<file path="src/rtl/keypad_scan_fifo.sv">
//============================================================================
// Module  : keypad_scan_fifo
// Brief   : Column-scanned keypad matrix with per-key debounce and an event FIFO
// Revision: 1.0 - initial release
//============================================================================
`default_nettype none

module keypad_scan_fifo #(
  parameter int ROWS           = 4,
  parameter int COLS           = 4,
  parameter int SCAN_DIV       = 16,
  parameter int DEBOUNCE       = 3,
  parameter int DEPTH          = 8,
  parameter int REPORT_RELEASE = 0,
  localparam int CW = (ROWS * COLS > 1) ? $clog2(ROWS * COLS) : 1
) (
  input  logic            clk,
  input  logic            rst,
  output logic [COLS-1:0] col,
  input  logic [ROWS-1:0] fila,
  output logic            ev_valid,
  input  logic            ev_ready,
  output logic [CW-1:0]   ev_code,
  output logic            ev_release,
  output logic            key_down,
  output logic            overflow,
  input  logic            ovf_clr
);

  localparam int c_col_w   = (COLS > 1) ? $clog2(COLS) : 1;
  localparam int c_row_w   = (ROWS > 1) ? $clog2(ROWS) : 1;
  localparam int c_dwell_w = $clog2(SCAN_DIV);
  localparam int c_db_w    = $clog2(DEBOUNCE + 1);
  localparam int c_addr_w  = $clog2(DEPTH);
  localparam logic [COLS-1:0]   c_col_one = COLS'(1);
  localparam logic [c_addr_w:0] c_depth   = (c_addr_w + 1)'(DEPTH);

  // ---------------- column scan ----------------
  logic                 r_started;
  logic [c_col_w-1:0]   r_col_idx;
  logic [c_col_w-1:0]   w_col_next;
  logic [c_dwell_w-1:0] r_dwell;
  logic [COLS-1:0]      r_col;
  logic                 w_sample;

  assign w_sample   = r_started && (r_dwell == c_dwell_w'(SCAN_DIV - 1));
  assign w_col_next = (r_col_idx == c_col_w'(COLS - 1)) ? '0 : r_col_idx + c_col_w'(1);

  always_ff @(posedge clk or posedge rst) begin
    if (rst) begin
      r_started <= 1'b0;
      r_col_idx <= '0;
      r_dwell   <= '0;
      r_col     <= '1;
    end else if (!r_started) begin
      // First clock out of reset only starts driving column 0; dwell stays at 0.
      r_started <= 1'b1;
      r_col     <= ~c_col_one;
    end else if (w_sample) begin
      r_dwell   <= '0;
      r_col_idx <= w_col_next;
      r_col     <= ~(c_col_one << w_col_next);
    end else begin
      r_dwell <= r_dwell + c_dwell_w'(1);
    end
  end

  assign col = r_col;

  // ---------------- per-key debounce ----------------
  logic              r_stable [ROWS][COLS];
  logic [c_db_w-1:0] r_cnt    [ROWS][COLS];
  logic [ROWS-1:0]   w_cur_stable;
  logic [ROWS-1:0]   w_differs;
  logic [ROWS-1:0]   w_done;
  logic [ROWS-1:0]   w_evt;
  logic              w_any_down;

  always_comb begin
    w_cur_stable = '0;
    w_differs    = '0;
    w_done       = '0;
    w_evt        = '0;
    for (int r = 0; r < ROWS; r++) begin
      w_cur_stable[r] = r_stable[r][r_col_idx];
      w_differs[r]    = (~fila[r]) != w_cur_stable[r];
      w_done[r]       = w_differs[r] && (r_cnt[r][r_col_idx] == c_db_w'(DEBOUNCE - 1));
      w_evt[r]        = w_sample && w_done[r] && (!w_cur_stable[r] || (REPORT_RELEASE != 0));
    end
  end

  always_ff @(posedge clk or posedge rst) begin
    if (rst) begin
      for (int r = 0; r < ROWS; r++) begin
        for (int c = 0; c < COLS; c++) begin
          r_stable[r][c] <= 1'b0;
          r_cnt[r][c]    <= '0;
        end
      end
    end else if (w_sample) begin
      for (int r = 0; r < ROWS; r++) begin
        if (w_done[r]) begin
          r_stable[r][r_col_idx] <= ~w_cur_stable[r];
          r_cnt[r][r_col_idx]    <= '0;
        end else if (w_differs[r]) begin
          r_cnt[r][r_col_idx] <= r_cnt[r][r_col_idx] + c_db_w'(1);
        end else begin
          r_cnt[r][r_col_idx] <= '0;
        end
      end
    end
  end

  always_comb begin
    w_any_down = 1'b0;
    for (int r = 0; r < ROWS; r++) begin
      for (int c = 0; c < COLS; c++) begin
        w_any_down = w_any_down | r_stable[r][c];
      end
    end
  end

  // ---------------- event serialiser ----------------
  logic [ROWS-1:0]    r_pend;
  logic [ROWS-1:0]    r_pend_rel;
  logic [c_col_w-1:0] r_pend_col;
  logic [c_row_w-1:0] w_sel_row;
  logic               w_sel_rel;
  logic               w_push;
  logic [CW-1:0]      w_push_code;

  // Lowest pending row is emitted first, giving ascending row order.
  always_comb begin
    w_sel_row = '0;
    for (int r = ROWS - 1; r >= 0; r--) begin
      if (r_pend[r]) w_sel_row = c_row_w'(r);
    end
  end

  assign w_push      = |r_pend;
  assign w_sel_rel   = r_pend_rel[w_sel_row];
  assign w_push_code = CW'(int'(w_sel_row) * COLS + int'(r_pend_col));

  always_ff @(posedge clk or posedge rst) begin
    if (rst) begin
      r_pend     <= '0;
      r_pend_rel <= '0;
      r_pend_col <= '0;
    end else if (w_sample) begin
      r_pend     <= w_evt;
      r_pend_rel <= w_cur_stable;
      r_pend_col <= r_col_idx;
    end else if (w_push) begin
      r_pend <= r_pend & (r_pend - ROWS'(1));
    end
  end

  // ---------------- first-word-fall-through FIFO ----------------
  logic [CW:0]         r_mem [DEPTH];
  logic [c_addr_w-1:0] r_wr_ptr;
  logic [c_addr_w-1:0] r_rd_ptr;
  logic [c_addr_w:0]   r_count;
  logic                r_ovf;
  logic                r_key_down;
  logic                w_full;
  logic                w_pop;
  logic                w_wr;
  logic                w_drop;

  assign w_full = (r_count == c_depth);
  assign w_pop  = (r_count != '0) && ev_ready;
  assign w_wr   = w_push && (!w_full || w_pop);
  assign w_drop = w_push && w_full && !w_pop;

  always_ff @(posedge clk) begin
    if (w_wr) r_mem[r_wr_ptr] <= {w_sel_rel, w_push_code};
  end

  always_ff @(posedge clk or posedge rst) begin
    if (rst) begin
      r_wr_ptr   <= '0;
      r_rd_ptr   <= '0;
      r_count    <= '0;
      r_ovf      <= 1'b0;
      r_key_down <= 1'b0;
    end else begin
      if (w_wr)  r_wr_ptr <= r_wr_ptr + c_addr_w'(1);
      if (w_pop) r_rd_ptr <= r_rd_ptr + c_addr_w'(1);
      case ({w_wr, w_pop})
        2'b10:   r_count <= r_count + (c_addr_w + 1)'(1);
        2'b01:   r_count <= r_count - (c_addr_w + 1)'(1);
        default: r_count <= r_count;
      endcase
      // A drop in the same cycle as a clear keeps the flag set.
      if (w_drop)       r_ovf <= 1'b1;
      else if (ovf_clr) r_ovf <= 1'b0;
      r_key_down <= w_any_down;
    end
  end

  assign ev_valid   = (r_count != '0);
  assign ev_code    = ev_valid ? r_mem[r_rd_ptr][CW-1:0] : '0;
  assign ev_release = ev_valid ? r_mem[r_rd_ptr][CW] : 1'b0;
  assign key_down   = r_key_down;
  assign overflow   = r_ovf;

endmodule

`default_nettype wire

</file>
<file path="config.mk">
export PLATFORM = asap7
export DESIGN_NAME = keypad_scan_fifo
export DESIGN_NICKNAME = d
export VERILOG_FILES = /design/src/rtl/keypad_scan_fifo.sv
export SDC_FILE = /design/constraint.sdc
export NUM_CORES = 1
export LEC_CHECK = 0
export BUFFER_PORTS_ARGS = -buffer_cell BUFx2_ASAP7_75t_R
export CAP_MARGIN = 20
export CORE_ASPECT_RATIO = 1.75
export CORE_UTILIZATION = 50
export CORNER = WC
export DETAILED_ROUTE_END_ITERATION = 10
export MAX_ROUTING_LAYER = M5
export PLACE_DENSITY_LB_ADDON = 0.3
export RECOVER_POWER = 25
export SLEW_MARGIN = 20
export SYNTH_ARGS = -nofsm -noshare
export SYNTH_HDL_FRONTEND = slang
export SYNTH_SLANG_ARGS = --single-unit
</file>
<file path="constraint.sdc">
# times in ps, capacitances in fF
create_clock -name clk -period 747 [get_ports clk]
set_input_delay 224.1 -clock clk [delete_from_list [all_inputs] [get_ports clk]]
set_output_delay 224.1 -clock clk [all_outputs]
set_load 1 [all_outputs]
</file>
### Word level (Yosys, flattened, before mapping)

Memory sizes are Yosys's and may differ from the RTL's.
Index checks and enable logic that the tools add are counted.

| word-level totals | value |
|---|---|
| bits in registers | 81 |
| memory bits (writable) | 40 |
| bits of input ports | 8 |
| logic and storage cells | 204 |
| memories kept | 1 |

| operators by class | value |
|---|---|
| add/subtract/negate cells | 12 |
| order comparisons | 3 |
| equal/unequal tests | 14 |
| shift operators | 1 |
| mux-type cells | 63 |
| bitwise operators | 31 |
| reduce and logical (&&, ||, !) cells | 35 |

Memory list:

| memory | words | width | read ports | clocked after Yosys merged registers in | write ports | RTL line | source |
|---|---|---|---|---|---|---|---|
| r_mem | 8 | 5 | 1 | 0 | 1 | 159 | `logic [CW:0] r_mem [DEPTH];` |

Operator list:

| cell | number |
|---|---|
| two-way mux 8 bit | 8 |
| AND 8 bit | 4 |
| bitwise mux 8 bit | 4 |
| two-way mux 2 bit | 14 |
| two-way mux 4 bit | 6 |
| logical AND 1 bit | 18 |
| binary-select mux 2 bit (select 2 bit) | 4 |
| bitwise mux 4 bit | 4 |
| two-way mux 1 bit | 15 |
| bitwise OR 1 bit | 15 |
| == test 2 bit, second input constant | 6 |
| adder 2 x 1 -> 2 bit, second input constant | 5 |
| binary-select mux 1 bit (select 2 bit) | 5 |
| AND reduction 2 bit | 5 |
| adder 4 x 1 -> 4 bit, second input constant | 2 |
| == test 4 bit, second input constant | 2 |
| NOT 1 bit | 8 |
| NOT 8 bit | 1 |
| one-hot mux 4 bit (2 select lines) | 1 |
| subtractor 4 x 1 -> 4 bit, second input constant | 2 |
| adder 3 x 1 -> 3 bit, second input constant | 2 |
| logical NOT 1 bit | 6 |
| nonzero test 2 bit | 3 |
| adder 4 x 2 -> 4 bit | 1 |
| 15 further kinds | 18 |

### Logic depth before layout (Yosys ltp)

Gate-level depths: netlist of the first run.

| depth | value |
|---|---|
| depth in word-level cells | 15 |
| mapped depth | 8 |
| depth with buffers taken out | 7 |

### Worst setup path after synthesis of the first run

OpenSTA, ideal clock, no wires.

| timing path | value |
|---|---|
| kind | reg-to-output |
| from | register r_rd_ptr[0] |
| to | output ev_code[1] |
| arrival | 386.0 ps |
| required time | 522.9 ps |
| setup slack | 136.9 ps |
| cell stages (with the launch flop) | 8 |
| path buffers | 2 |
| path through | DFFASRHQNx1 INVx1 BUFx2 NAND2x1 OA211x2 OR3x1 OA211x2 BUFx2 |

| on the way | value |
|---|---|
| word-level cells in the longest chain between the ends | 2 |

Ends and longest elaborated chain:

| what | RTL line | source |
|---|---|---|
| from (decl) | 161 | `logic [c_addr_w-1:0] r_rd_ptr;` |
| from (signal assigned) | 188 | `if (w_pop) r_rd_ptr <= r_rd_ptr + c_addr_w'(1);` |
| memory (8 x 5 bit) | -- |  |
| two-way mux 4 bit | 202 | `assign ev_code = ev_valid ? r_mem[r_rd_ptr][CW-1:0] : '0;` |
| to (decl) | 23 | `output logic [CW-1:0] ev_code,` |

Every way passes these cells.

### Worst setup path after layout of the first run

Ends and elaborated chain as after synthesis.

==> flow_metrics.env, run 1 <==
export IMPL_status="finished, violations left"
export IMPL_violations="slew limit"
export IMPL_drt_initial_drc_count=127
export IMPL_reg2reg_to="r_stable[9]"
export IMPL_p_clk_share_pct=29.3
export IMPL_intPower_mw=0.414
export IMPL_tightest_slew_ps=581
export IMPL_setup_viol=0
export IMPL_portBuffers=19
export IMPL_crit_path_frequent_cell="OA211x2"
export IMPL_p_switching_mw=0.227
export IMPL_grt_pass1_vias=6199
export IMPL_grt_ovfl_total=0
export IMPL_multi_input_area_um2=48.4
export IMPL_setup_ws_ps=21.0
export IMPL_p_sw_share_pct=35.3
export IMPL_wl_m2_um=597
export IMPL_regArea_um2=42.4
export IMPL_power_share_sequential_pct=31.0
export IMPL_ys_seq_elements=121
export IMPL_io_pins=20
export IMPL_irDropWorstVdd_mv=2.62
export IMPL_fin_nets=783
export IMPL_critPathCaptureType="output port"
export IMPL_fin_crit_sh_pct=97.2
export IMPL_skew_ps=7.69
export IMPL_core_area_um2=192
export IMPL_wl_m4_um=85
export IMPL_max_stage_delay_ps=95
export IMPL_rows=68
export IMPL_critPathTopFamily="compound AO/OA/AOI/OAI gates"
export IMPL_final_min_clock_period_ps=726
export IMPL_start_util_pct=50.6
export IMPL_synth_area_per_cell_um2=0.141
export IMPL_final_max_slew_viol_count=42
export IMPL_syn_area_um2=97.4
export IMPL_wl_m3_um=1130
export IMPL_reg2reg_setup_slack_ps=175
export IMPL_ys_types=37
export IMPL_drtAntennaViolNets=0
export IMPL_startpoint_type="register"
export IMPL_hold_viol=0
export IMPL_postCtsSetupRepairBufs=0
export IMPL_first_pass_iters=4
export IMPL_cp_num_buf_inv=2
export IMPL_clkLatencyLatePin_ps=123
export IMPL_cts_tree="built"
export IMPL_vias=6354
export IMPL_worstPathCellList="BUFx3 -> NAND2x1 -> OA211x2 -> OR3x1 -> OA211x2 -> BUFx2"
export IMPL_final_core_util_pct=57.2
export IMPL_p_per_area_nw_per_um2=5830
export IMPL_vias_per_cell=6.88
export IMPL_diodes=0
export IMPL_drc_errors=0
export IMPL_wl_per_cell_um=2.00
export IMPL_reg2reg_from="r_dwell[0]"
export IMPL_rsz0062_at_grt="false"
export IMPL_critPathKind="reg -> out"
export IMPL_clk_pin_slew_ps=24
export IMPL_cts_made_buffers=17
export IMPL_cp_startpoint="r_rd_ptr[0]"
export IMPL_layout_drive_gt1_share_pct=31.9
export IMPL_p_comb_share_pct=39.8
export IMPL_dp_slack_ps=138
export IMPL_power_leakage_nw=1180
export IMPL_num_fill_cells=994
export IMPL_grt_max_degree=48
export IMPL_grt_pass1_wl_um=3000
export IMPL_seq_area_frac_synth_pct=43.5
export IMPL_layout_commonest_cell="TIEHIx1"
export IMPL_crit_slowest_cell="DFFASRHQNx1"
export IMPL_die_h_um=20.5
export IMPL_cts_buffer_depth=2
export IMPL_gp_congestion=0.561
export IMPL_mostFrequentLayoutCells="82 x TIEHIx1, 81 x DFFASRHQNx1, 80 x NAND2x1"
export IMPL_cp_data_arrival_time_ps=502
export IMPL_cts_root_buf="BUFx4"
export IMPL_die_area_um2=257
export IMPL_hpwl_um=1350
export IMPL_hold_depth=1
export IMPL_min_path_type="reg -> reg"
export IMPL_setup_tns_ps=0
export IMPL_hp_start="col[3]"
export IMPL_highest_layer="M5"
export IMPL_die_x_um=12.6
export IMPL_ys_warnings_count=1
export IMPL_ctsHoldBuffers=0
export IMPL_cap_violations=0
export IMPL_clkSinkCount=121
export IMPL_path_max_fanout=22
export IMPL_area_growth_pct=13.0
export IMPL_async_flop_share_pct=66.9
export IMPL_cts_htree_levels=4
export IMPL_synth_cells=689
export IMPL_totalWireLength_um=1850
export IMPL_reg2reg_depth=5
export IMPL_ctsResizeCount=0
export IMPL_cp_required_ps=523
export IMPL_slew_headroom_pct=-81.6
export IMPL_fmax_mhz=1380
export IMPL_holdPathEnd="col[3]"
export IMPL_ys_flop_type="DFFASRHQNx1"
export IMPL_track_usage_pct=11.7
-- power by group through the flow --
stage                     clock network, mW  registers (mW)  logic, mW
final                                 0.188           0.199      0.256
after global routing                  0.195           0.201      0.268
after CTS                             0.190           0.199      0.255
after detailed placement                  0           0.202      0.254
after global placement                    0           0.201      0.249
after floorplan                           0           0.199      0.234
-- logic make-up after synthesis --
kind of cell,Yosys count,synth area share [%]
AO/OA/AOI/OAI,219,26.2
XOR/XNOR,11,1.81
adder cells (fa/ha/maj),1,0.210
buffers and inverters,107,6.78
flip-flops,121,43.5
other,1,0.0449
AND/OR/NAND/NOR,229,21.4
-- worst max path at each step --
stage | endpoint | slack (ps) | depth (start not counted)
floorplan | col[0] | 20 | 1
global placement | ev_release | 141 | 5
detailed placement | ev_release | 138 | 5
CTS | ev_release | 2 | 5
global route | ev_code[3] | 3 | 6
finish | ev_code[1] | 21 | 6
-- state kept, by name, indices dropped and copies added, names as in the netlist --
signal and flops:
r_pend 4, r_stable 16, r_started 1, r_count 4, r_pend_col 2, r_wr_ptr 3, r_cnt 32, r_pend_rel 4
r_dwell 4, overflow 1, key_down 1, r_col_idx 2, col 4, r_mem 40, r_rd_ptr 3
-- per-layer routing --
| layer | GRT usage [%] | vias to the layer above |
|---|---|---|
| M3 | 22.5 | 253 |
| M4 | 1.89 | 25 |
| M6 | - | 0 |
| M1 | - | 2447 |
| M5 | 2.11 | 0 |
| M7 | - | - |
| M2 | 16.4 | 3629 |
-- stage by stage --
step	power (mW)	hold WS, ps	std cells	area (µm²)
floorplan	0.432	81.1	770	101
global placement	0.450	85.0	891	103
detailed placement	0.456	86.8	891	103
CTS	0.643	86.6	923	110
global route	0.663	88.5	923	110
finish	0.642	86.1	923	110
-- final cells by class --
| class | instances | area share (%) |
|---|---|---|
| Multi-Input combinational cell | 460 | 43.9 |
| Sequential cell | 121 | 38.5 |
| Clock buffer | 21 | 4.44 |
| Tap cell | 136 | 3.60 |
| Tie cell | 82 | 3.26 |
| Inverter | 62 | 2.48 |
| Timing Repair Buffer | 30 | 2.04 |
| Clock inverter | 11 | 1.76 |
-- worst reg2reg max path, stage by stage, from the launching register on --
cell and delay (ps):
DFFASRHQNx1 116, OR5x1 116, BUFx2 81, OR3x1 127
OA21x2 72, OAI22x1 21
-- Yosys cell counts (2+ instances only) --
library cell  number  area share [%]
NOR3x1             5            0.82
AOI211x1           6             1.1
OR3x1             12             1.1
XNOR2x2            8             1.3
AND4x1             4            0.42
INVx1             62             2.8
AO211x2           12             2.9
NAND2x1           80             7.2
DFFHQNx1          40              12
XOR2x2             3            0.49
OAI22x1           16             2.4
AOI21x1            7            0.84
AO31x2             2            0.48
OA211x2           42             5.0
AND3x1            31             2.8
BUFx6f             6            0.90
NOR2x1            38             3.4
DFFASRHQNx1       81              32
BUFx3             12             1.1
AO21x1            50             4.5
AND5x1             2            0.24
OAI21x1            4            0.48
AND2x2            34             3.1
OA21x2            76             8.0
BUFx2             27             2.0
OR4x1             10             1.0
OR2x2              9            0.81
Note: power is estimated with default switching activity, not from simulation.
==> run 2: changes to the inputs <==
RECOVER_POWER = 100   (was 25)
==> run 2 against run 1 <==
Final area is essentially flat. Register-to-register slack worse by 15 ps. Critical path type unchanged. Largest power group unchanged. The flow still finishes with violations (slew limit). Sequential power is essentially flat. Critical path depth unchanged. Worst setup slack hardly changed.
==> flow_metrics.env, run 2 (synthesis gave the netlist of run 1 again) <==
export IMPL_core_area_um2=192
export IMPL_fin_area_um2=110
export IMPL_largest_register_ffs=40
export IMPL_p_sw_share_pct=35.2
export IMPL_die_x_um=12.6
export IMPL_rsz0062_at_grt="false"
export IMPL_use_m2_pct=16.4
export IMPL_p_comb_share_pct=39.8
export IMPL_diodes=0
export IMPL_skew_ps=7.88
export IMPL_cp_startpoint="r_rd_ptr[0]"
export IMPL_tightest_slew_ps=578
export IMPL_dpl_cell_area_um2=103
export IMPL_clkSinkCount=121
export IMPL_layout_commonest_cell="TIEHIx1"
export IMPL_cp_data_arrival_time_ps=502
export IMPL_fin_crit_sh_pct=97.2
export IMPL_path_max_fanout=22
export IMPL_io_pins=20
export IMPL_cts_tree="built"
export IMPL_totalWireLength_um=1840
export IMPL_cts_htree_levels=4
export IMPL_power_leakage_nw=1180
export IMPL_wl_m3_um=1130
export IMPL_wl_m4_um=83
export IMPL_power_total_mw=0.643
export IMPL_track_usage_pct=11.7
export IMPL_hold_slack_ps=86.1
export IMPL_grt_pass1_vias=6199
export IMPL_hpwl_um=1350
export IMPL_drt_initial_drc_count=122
export IMPL_cap_violations=0
export IMPL_status="finished, violations left"
export IMPL_slew_headroom_pct=-80.6
export IMPL_final_core_util_pct=57.2
export IMPL_grt_use_m3_pct=22.5
export IMPL_gp_congestion=0.561
export IMPL_cp_required_ps=523
export IMPL_reg2reg_from="r_col_idx[0]"
export IMPL_setup_ws_ps=21.1
export IMPL_dp_slack_ps=138
export IMPL_min_path_type="reg -> reg"
export IMPL_violations="slew limit"
export IMPL_grt_max_degree=48
export IMPL_vias_per_cell=6.88
export IMPL_hold_viol=0
export IMPL_p_switching_mw=0.226
export IMPL_cts_root_buf="BUFx4"
export IMPL_hp_start="col[3]"
export IMPL_power_share_sequential_pct=30.9
export IMPL_ctsHoldBuffers=0
export IMPL_final_max_slew_viol_count=42
export IMPL_setup_viol=0
export IMPL_die_h_um=20.5
export IMPL_intPower_mw=0.415
export IMPL_final_min_clock_period_ps=726
export IMPL_startpoint_type="register"
export IMPL_critPathKind="reg -> out"
export IMPL_stdcell_count=923
export IMPL_cts_made_buffers=17
export IMPL_cts_buffer_depth=2
export IMPL_drc_errors=0
export IMPL_layout_drive_gt1_share_pct=31.8
export IMPL_wl_m2_um=596
export IMPL_fin_nets=783
export IMPL_mostFrequentLayoutCells="82 x TIEHIx1, 81 x NAND2x1, 81 x DFFASRHQNx1"
export IMPL_area_growth_pct=12.9
export IMPL_clkLatencyLatePin_ps=123
export IMPL_critPathCaptureType="output port"
export IMPL_start_util_pct=50.6
export IMPL_top_usage_layer="M3"
export IMPL_grtUsagem4_pct=1.89
export IMPL_fmax_mhz=1380
export IMPL_die_area_um2=257
export IMPL_p_per_area_nw_per_um2=5840
export IMPL_irDropWorstVdd_mv=2.62
export IMPL_placedCellCount=891
export IMPL_clk_pin_slew_ps=24
export IMPL_grt_pass1_wl_um=3000
export IMPL_wl_per_cell_um=2.00
export IMPL_first_pass_iters=4
export IMPL_grt_ovfl_total=0
export IMPL_rows=68
export IMPL_num_fill_cells=994
export IMPL_portBuffers=19
export IMPL_largestRegisters="r_mem (40), r_cnt (32), r_stable (16)"
export IMPL_drtAntennaViolNets=0
export IMPL_p_clk_share_pct=29.3
export IMPL_vias=6347
export IMPL_setup_tns_ps=0
export IMPL_top_register="r_mem"
## run 2: cell type report
type                            instances  area, µm²  share of cell area (%)
Tie cell                               82       3.59                    3.26
Tap cell                              136       3.97                    3.61
Timing Repair Buffer                   30       2.22                    2.01
Inverter                               62       2.73                    2.48
Clock inverter                         11       1.94                    1.76
Clock buffer                           21       4.88                    4.44
Multi-Input combinational cell        460       48.3                    43.9
Sequential cell                       121       42.4                    38.5
## run 2: timing repair
action,CTS,global route
gates resized for setup,0,3
endpoints found under the setup margin,0,5
setup buffers,0,0
## run 2: metal layers
| layer | up-vias | share of wire (%) |
|---|---|---|
| M7 | - | 0 |
| M6 | 0 | 0 |
| M5 | 0 | 2.0 |
| M4 | 27 | 4.5 |
| M3 | 244 | 61 |
| M2 | 3629 | 32 |
| M1 | 2447 | - |
## run 2: worst max-delay path, cell delays in order (launching register included)
cell and delay, ps:
DFFASRHQNx1 95, BUFx3 69, NAND2x1 21, OA211x2 58, OR3x1 46, OA211x2 54, BUFx2 33
## run 2: worst paths after layout
kind	to	slack, ps	depth (start not counted)
setup / recovery	ev_code[1]	21	6
hold / removal	col[3]	86	1
setup reg to reg	r_cnt[20]	161	5
hold reg to reg	col[3]	86	1
max in group asynchronous	r_stable[6]	207	3
min in group asynchronous	r_count[3]	252	2
## run 2: power groups by stage
stage          Combinational, mW  Clock (mW)  Sequential, mW
2_1_floorplan              0.234           0           0.199
5_1_grt                    0.268       0.195           0.201
6_report                   0.256       0.188           0.199
4_1_cts                    0.255       0.190           0.199
3_5_place_dp               0.254           0           0.202
3_3_place_gp               0.249           0           0.201
==> run 3: changes to the inputs <==
ABC_AREA = 1   (was unset)
==> run 3 against run 2 <==
The flow finishes with violations (capacitance limit, slew limit). Sequential power is 33% higher. Sequential share of layout area is 1.9 points lower. Synthesized area up 6.5%. Cell count grew 9.0%. Final area is 5.3% higher. Sequential cell count unchanged. Clock power hardly changed. Utilization down 0.73 points. Critical endpoint is now ev_code[0].
==> flow_metrics.env, run 3 <==
export IMPL_cts_htree_levels=4
export IMPL_clkSinkCount=121
export IMPL_core_area_um2=205
export IMPL_wl_m2_um=597
export IMPL_fin_crit_sh_pct=91.7
export IMPL_slew_headroom_pct=-150
export IMPL_io_pins=20
export IMPL_critPathCaptureType="output port"
export IMPL_hpwl_um=1370
export IMPL_drc_errors=0
export IMPL_cts_root_buf="BUFx4"
export IMPL_start_util_pct=50.5
export IMPL_grt_pass1_wl_um=2990
export IMPL_synth_largest_area_cell="DFFASRHQNx1"
export IMPL_vias_per_cell=6.30
export IMPL_cts_made_buffers=17
export IMPL_layout_drive_gt1_share_pct=18.9
export IMPL_irDropWorstVdd_mv=3.95
export IMPL_async_flop_share_pct=66.9
export IMPL_cp_data_arrival_time_ps=461
export IMPL_p_clk_share_pct=21.8
export IMPL_ys_warnings_count=1
export IMPL_yosysTopAreaCellShare_pct=29.6
export IMPL_p_switching_mw=0.347
export IMPL_area_growth_pct=11.7
export IMPL_grt_pass1_vias=6123
export IMPL_dpl_cell_area_um2=111
export IMPL_die_x_um=12.9
export IMPL_cp_required_ps=523
export IMPL_fin_area_um2=116
export IMPL_portBuffers=19
export IMPL_violations="capacitance limit, slew limit"
export IMPL_clkLatencyLatePin_ps=124
export IMPL_syn_area_um2=104
export IMPL_hold_slack_ps=82.0
export IMPL_grt_ovfl_total=0
export IMPL_stdcell_count=1006
export IMPL_grt_max_degree=59
export IMPL_fin_nets=862
export IMPL_ctsHoldBuffers=0
export IMPL_largest_register_ffs=40
export IMPL_tightest_slew_ps=799
export IMPL_cts_buffer_depth=2
export IMPL_layout_commonest_cell="NAND2x1"
export IMPL_die_area_um2=271
export IMPL_power_leakage_nw=1160
export IMPL_cap_violations=1
export IMPL_reg2reg_setup_slack_ps=97
export IMPL_synth_area_per_cell_um2=0.140
export IMPL_skew_ps=8.64
export IMPL_cts_tree="built"
export IMPL_critPathKind="reg -> out"
export IMPL_track_usage_pct=11.4
export IMPL_regArea_um2=42.4
export IMPL_setup_viol=0
export IMPL_synth_cells=741
export IMPL_setup_tns_ps=0
export IMPL_gp_congestion=0.559
export IMPL_drtAntennaViolNets=0
export IMPL_hold_viol=0
export IMPL_largestRegisters="r_mem (40), r_cnt (32), r_stable (16)"
export IMPL_clk_pin_slew_ps=23
export IMPL_power_share_sequential_pct=31.3
export IMPL_drt_initial_drc_count=84
export IMPL_wl_per_cell_um=1.81
export IMPL_netlist_top_cells_area="DFFASRHQNx1 30%, DFFHQNx1 11%, NAND2x1 7.8%"
export IMPL_ctsResizeCount=0
export IMPL_top_register="r_mem"
export IMPL_power_total_mw=0.845
export IMPL_p_per_area_nw_per_um2=7290
export IMPL_postCtsSetupRepairBufs=0
export IMPL_die_h_um=21.1
export IMPL_placedCellCount=974
export IMPL_vias=6339
export IMPL_intPower_mw=0.496
export IMPL_ys_seq_elements=121
export IMPL_totalWireLength_um=1830
export IMPL_first_pass_iters=3
export IMPL_ys_types=35
export IMPL_yosysMostFrequentCell="NAND2x1"
export IMPL_rows=70
export IMPL_num_fill_cells=1084
export IMPL_status="finished, violations left"
export IMPL_rsz0062_at_grt="false"
export IMPL_wl_m4_um=85
export IMPL_synth_common_cells="93 x NAND2x1, 81 x DFFASRHQNx1, 78 x AO21x1"
export IMPL_path_max_fanout=20
export IMPL_diodes=0
export IMPL_p_sw_share_pct=41.1
export IMPL_mostFrequentLayoutCells="103 x NAND2x1, 82 x TIEHIx1, 81 x NOR2x1, 81 x DFFASRHQNx1, 78 x AO21x1"
export IMPL_seq_area_frac_synth_pct=40.9
export IMPL_final_max_slew_viol_count=59
export IMPL_min_path_type="reg -> reg"
export IMPL_wl_m3_um=1090
export IMPL_startpoint_type="register"
export IMPL_fmax_mhz=1460
export IMPL_multi_input_area_um2=53.6
export IMPL_p_comb_share_pct=46.8
export IMPL_final_min_clock_period_ps=685
export IMPL_ys_flop_type="DFFASRHQNx1"
## run 3: cell count changes in the layout (fill, tap and decap cells not counted), moves of 28 or more
cell     change
OAI21x1     +64
AOI21x1     +41
AND3x1      -30
OA211x2     -42
NOR2x1      +43
OA21x2      -42
AO21x1      +28
## run 3: cell families (layout without fill, tap and decap cells)
group | count (synthesis) | count (layout) | synth area share [%]
AND/OR/NAND/NOR | 266 | 266 | 26.4
adder cells (fa/ha/maj) | 1 | 1 | 0.197
AO/OA/AOI/OAI | 234 | 234 | 23.8
buffers and inverters | 104 | 148 | 6.50
other | 1 | 82 | 0.0422
flip-flops | 121 | 121 | 40.9
XOR/XNOR | 14 | 14 | 2.17
## run 3: worst max-delay path, stage by stage (launching register included)
cell         delay (ps)
DFFASRHQNx1         100
BUFx2                71
AO21x1               45
AO21x1               34
AO21x1               35
AOI21x1              18
BUFx2                32
## run 3: metrics by stage
stage	setup slack (ps)	utilization (%)
floorplan	20.0	-
global placement	159	54.1
detailed placement	153	54.1
CTS	18.5	57.0
global route	43.6	56.5
finish	61.8	56.5
## run 3: layout make-up
cell class	instances	share of cell area, %
Multi-Input combinational cell	515	46.3
Sequential cell	121	36.6
Clock buffer	22	4.28
Tap cell	140	3.52
Inverter	82	3.29
Tie cell	82	3.10
Timing Repair Buffer	34	2.15
Clock inverter	10	0.793
## run 3: worst paths after layout
kind	from	depth (start not counted)	end
setup / recovery	r_rd_ptr[0]	6	ev_code[0]
hold / removal	overflow	1	overflow
setup reg to reg	r_col_idx[0]	9	r_stable[3]
hold reg to reg	overflow	1	overflow
max in group asynchronous	rst	3	r_cnt[29]
min in group asynchronous	rst	2	r_count[3]
## run 3: routing by layer
metal	up-vias	global-route usage, %	share of wire (%)
M1	2556	-	-
M7	-	-	0
M3	209	21.0	59
M2	3537	16.4	33
M4	37	1.81	4.7
M6	0	-	0
M5	0	2.78	3.0
## run 3: power groups by stage
| stage | combinational (mW) | clock [mW] | sequential, mW |
|---|---|---|---|
| 4_1_cts | 0.405 | 0.186 | 0.265 |
| 6_report | 0.395 | 0.185 | 0.265 |
| 3_3_place_gp | 0.401 | 0 | 0.269 |
| 5_1_grt | 0.417 | 0.191 | 0.269 |
| 3_5_place_dp | 0.404 | 0 | 0.269 |
| 2_1_floorplan | 0.383 | 0 | 0.257 |
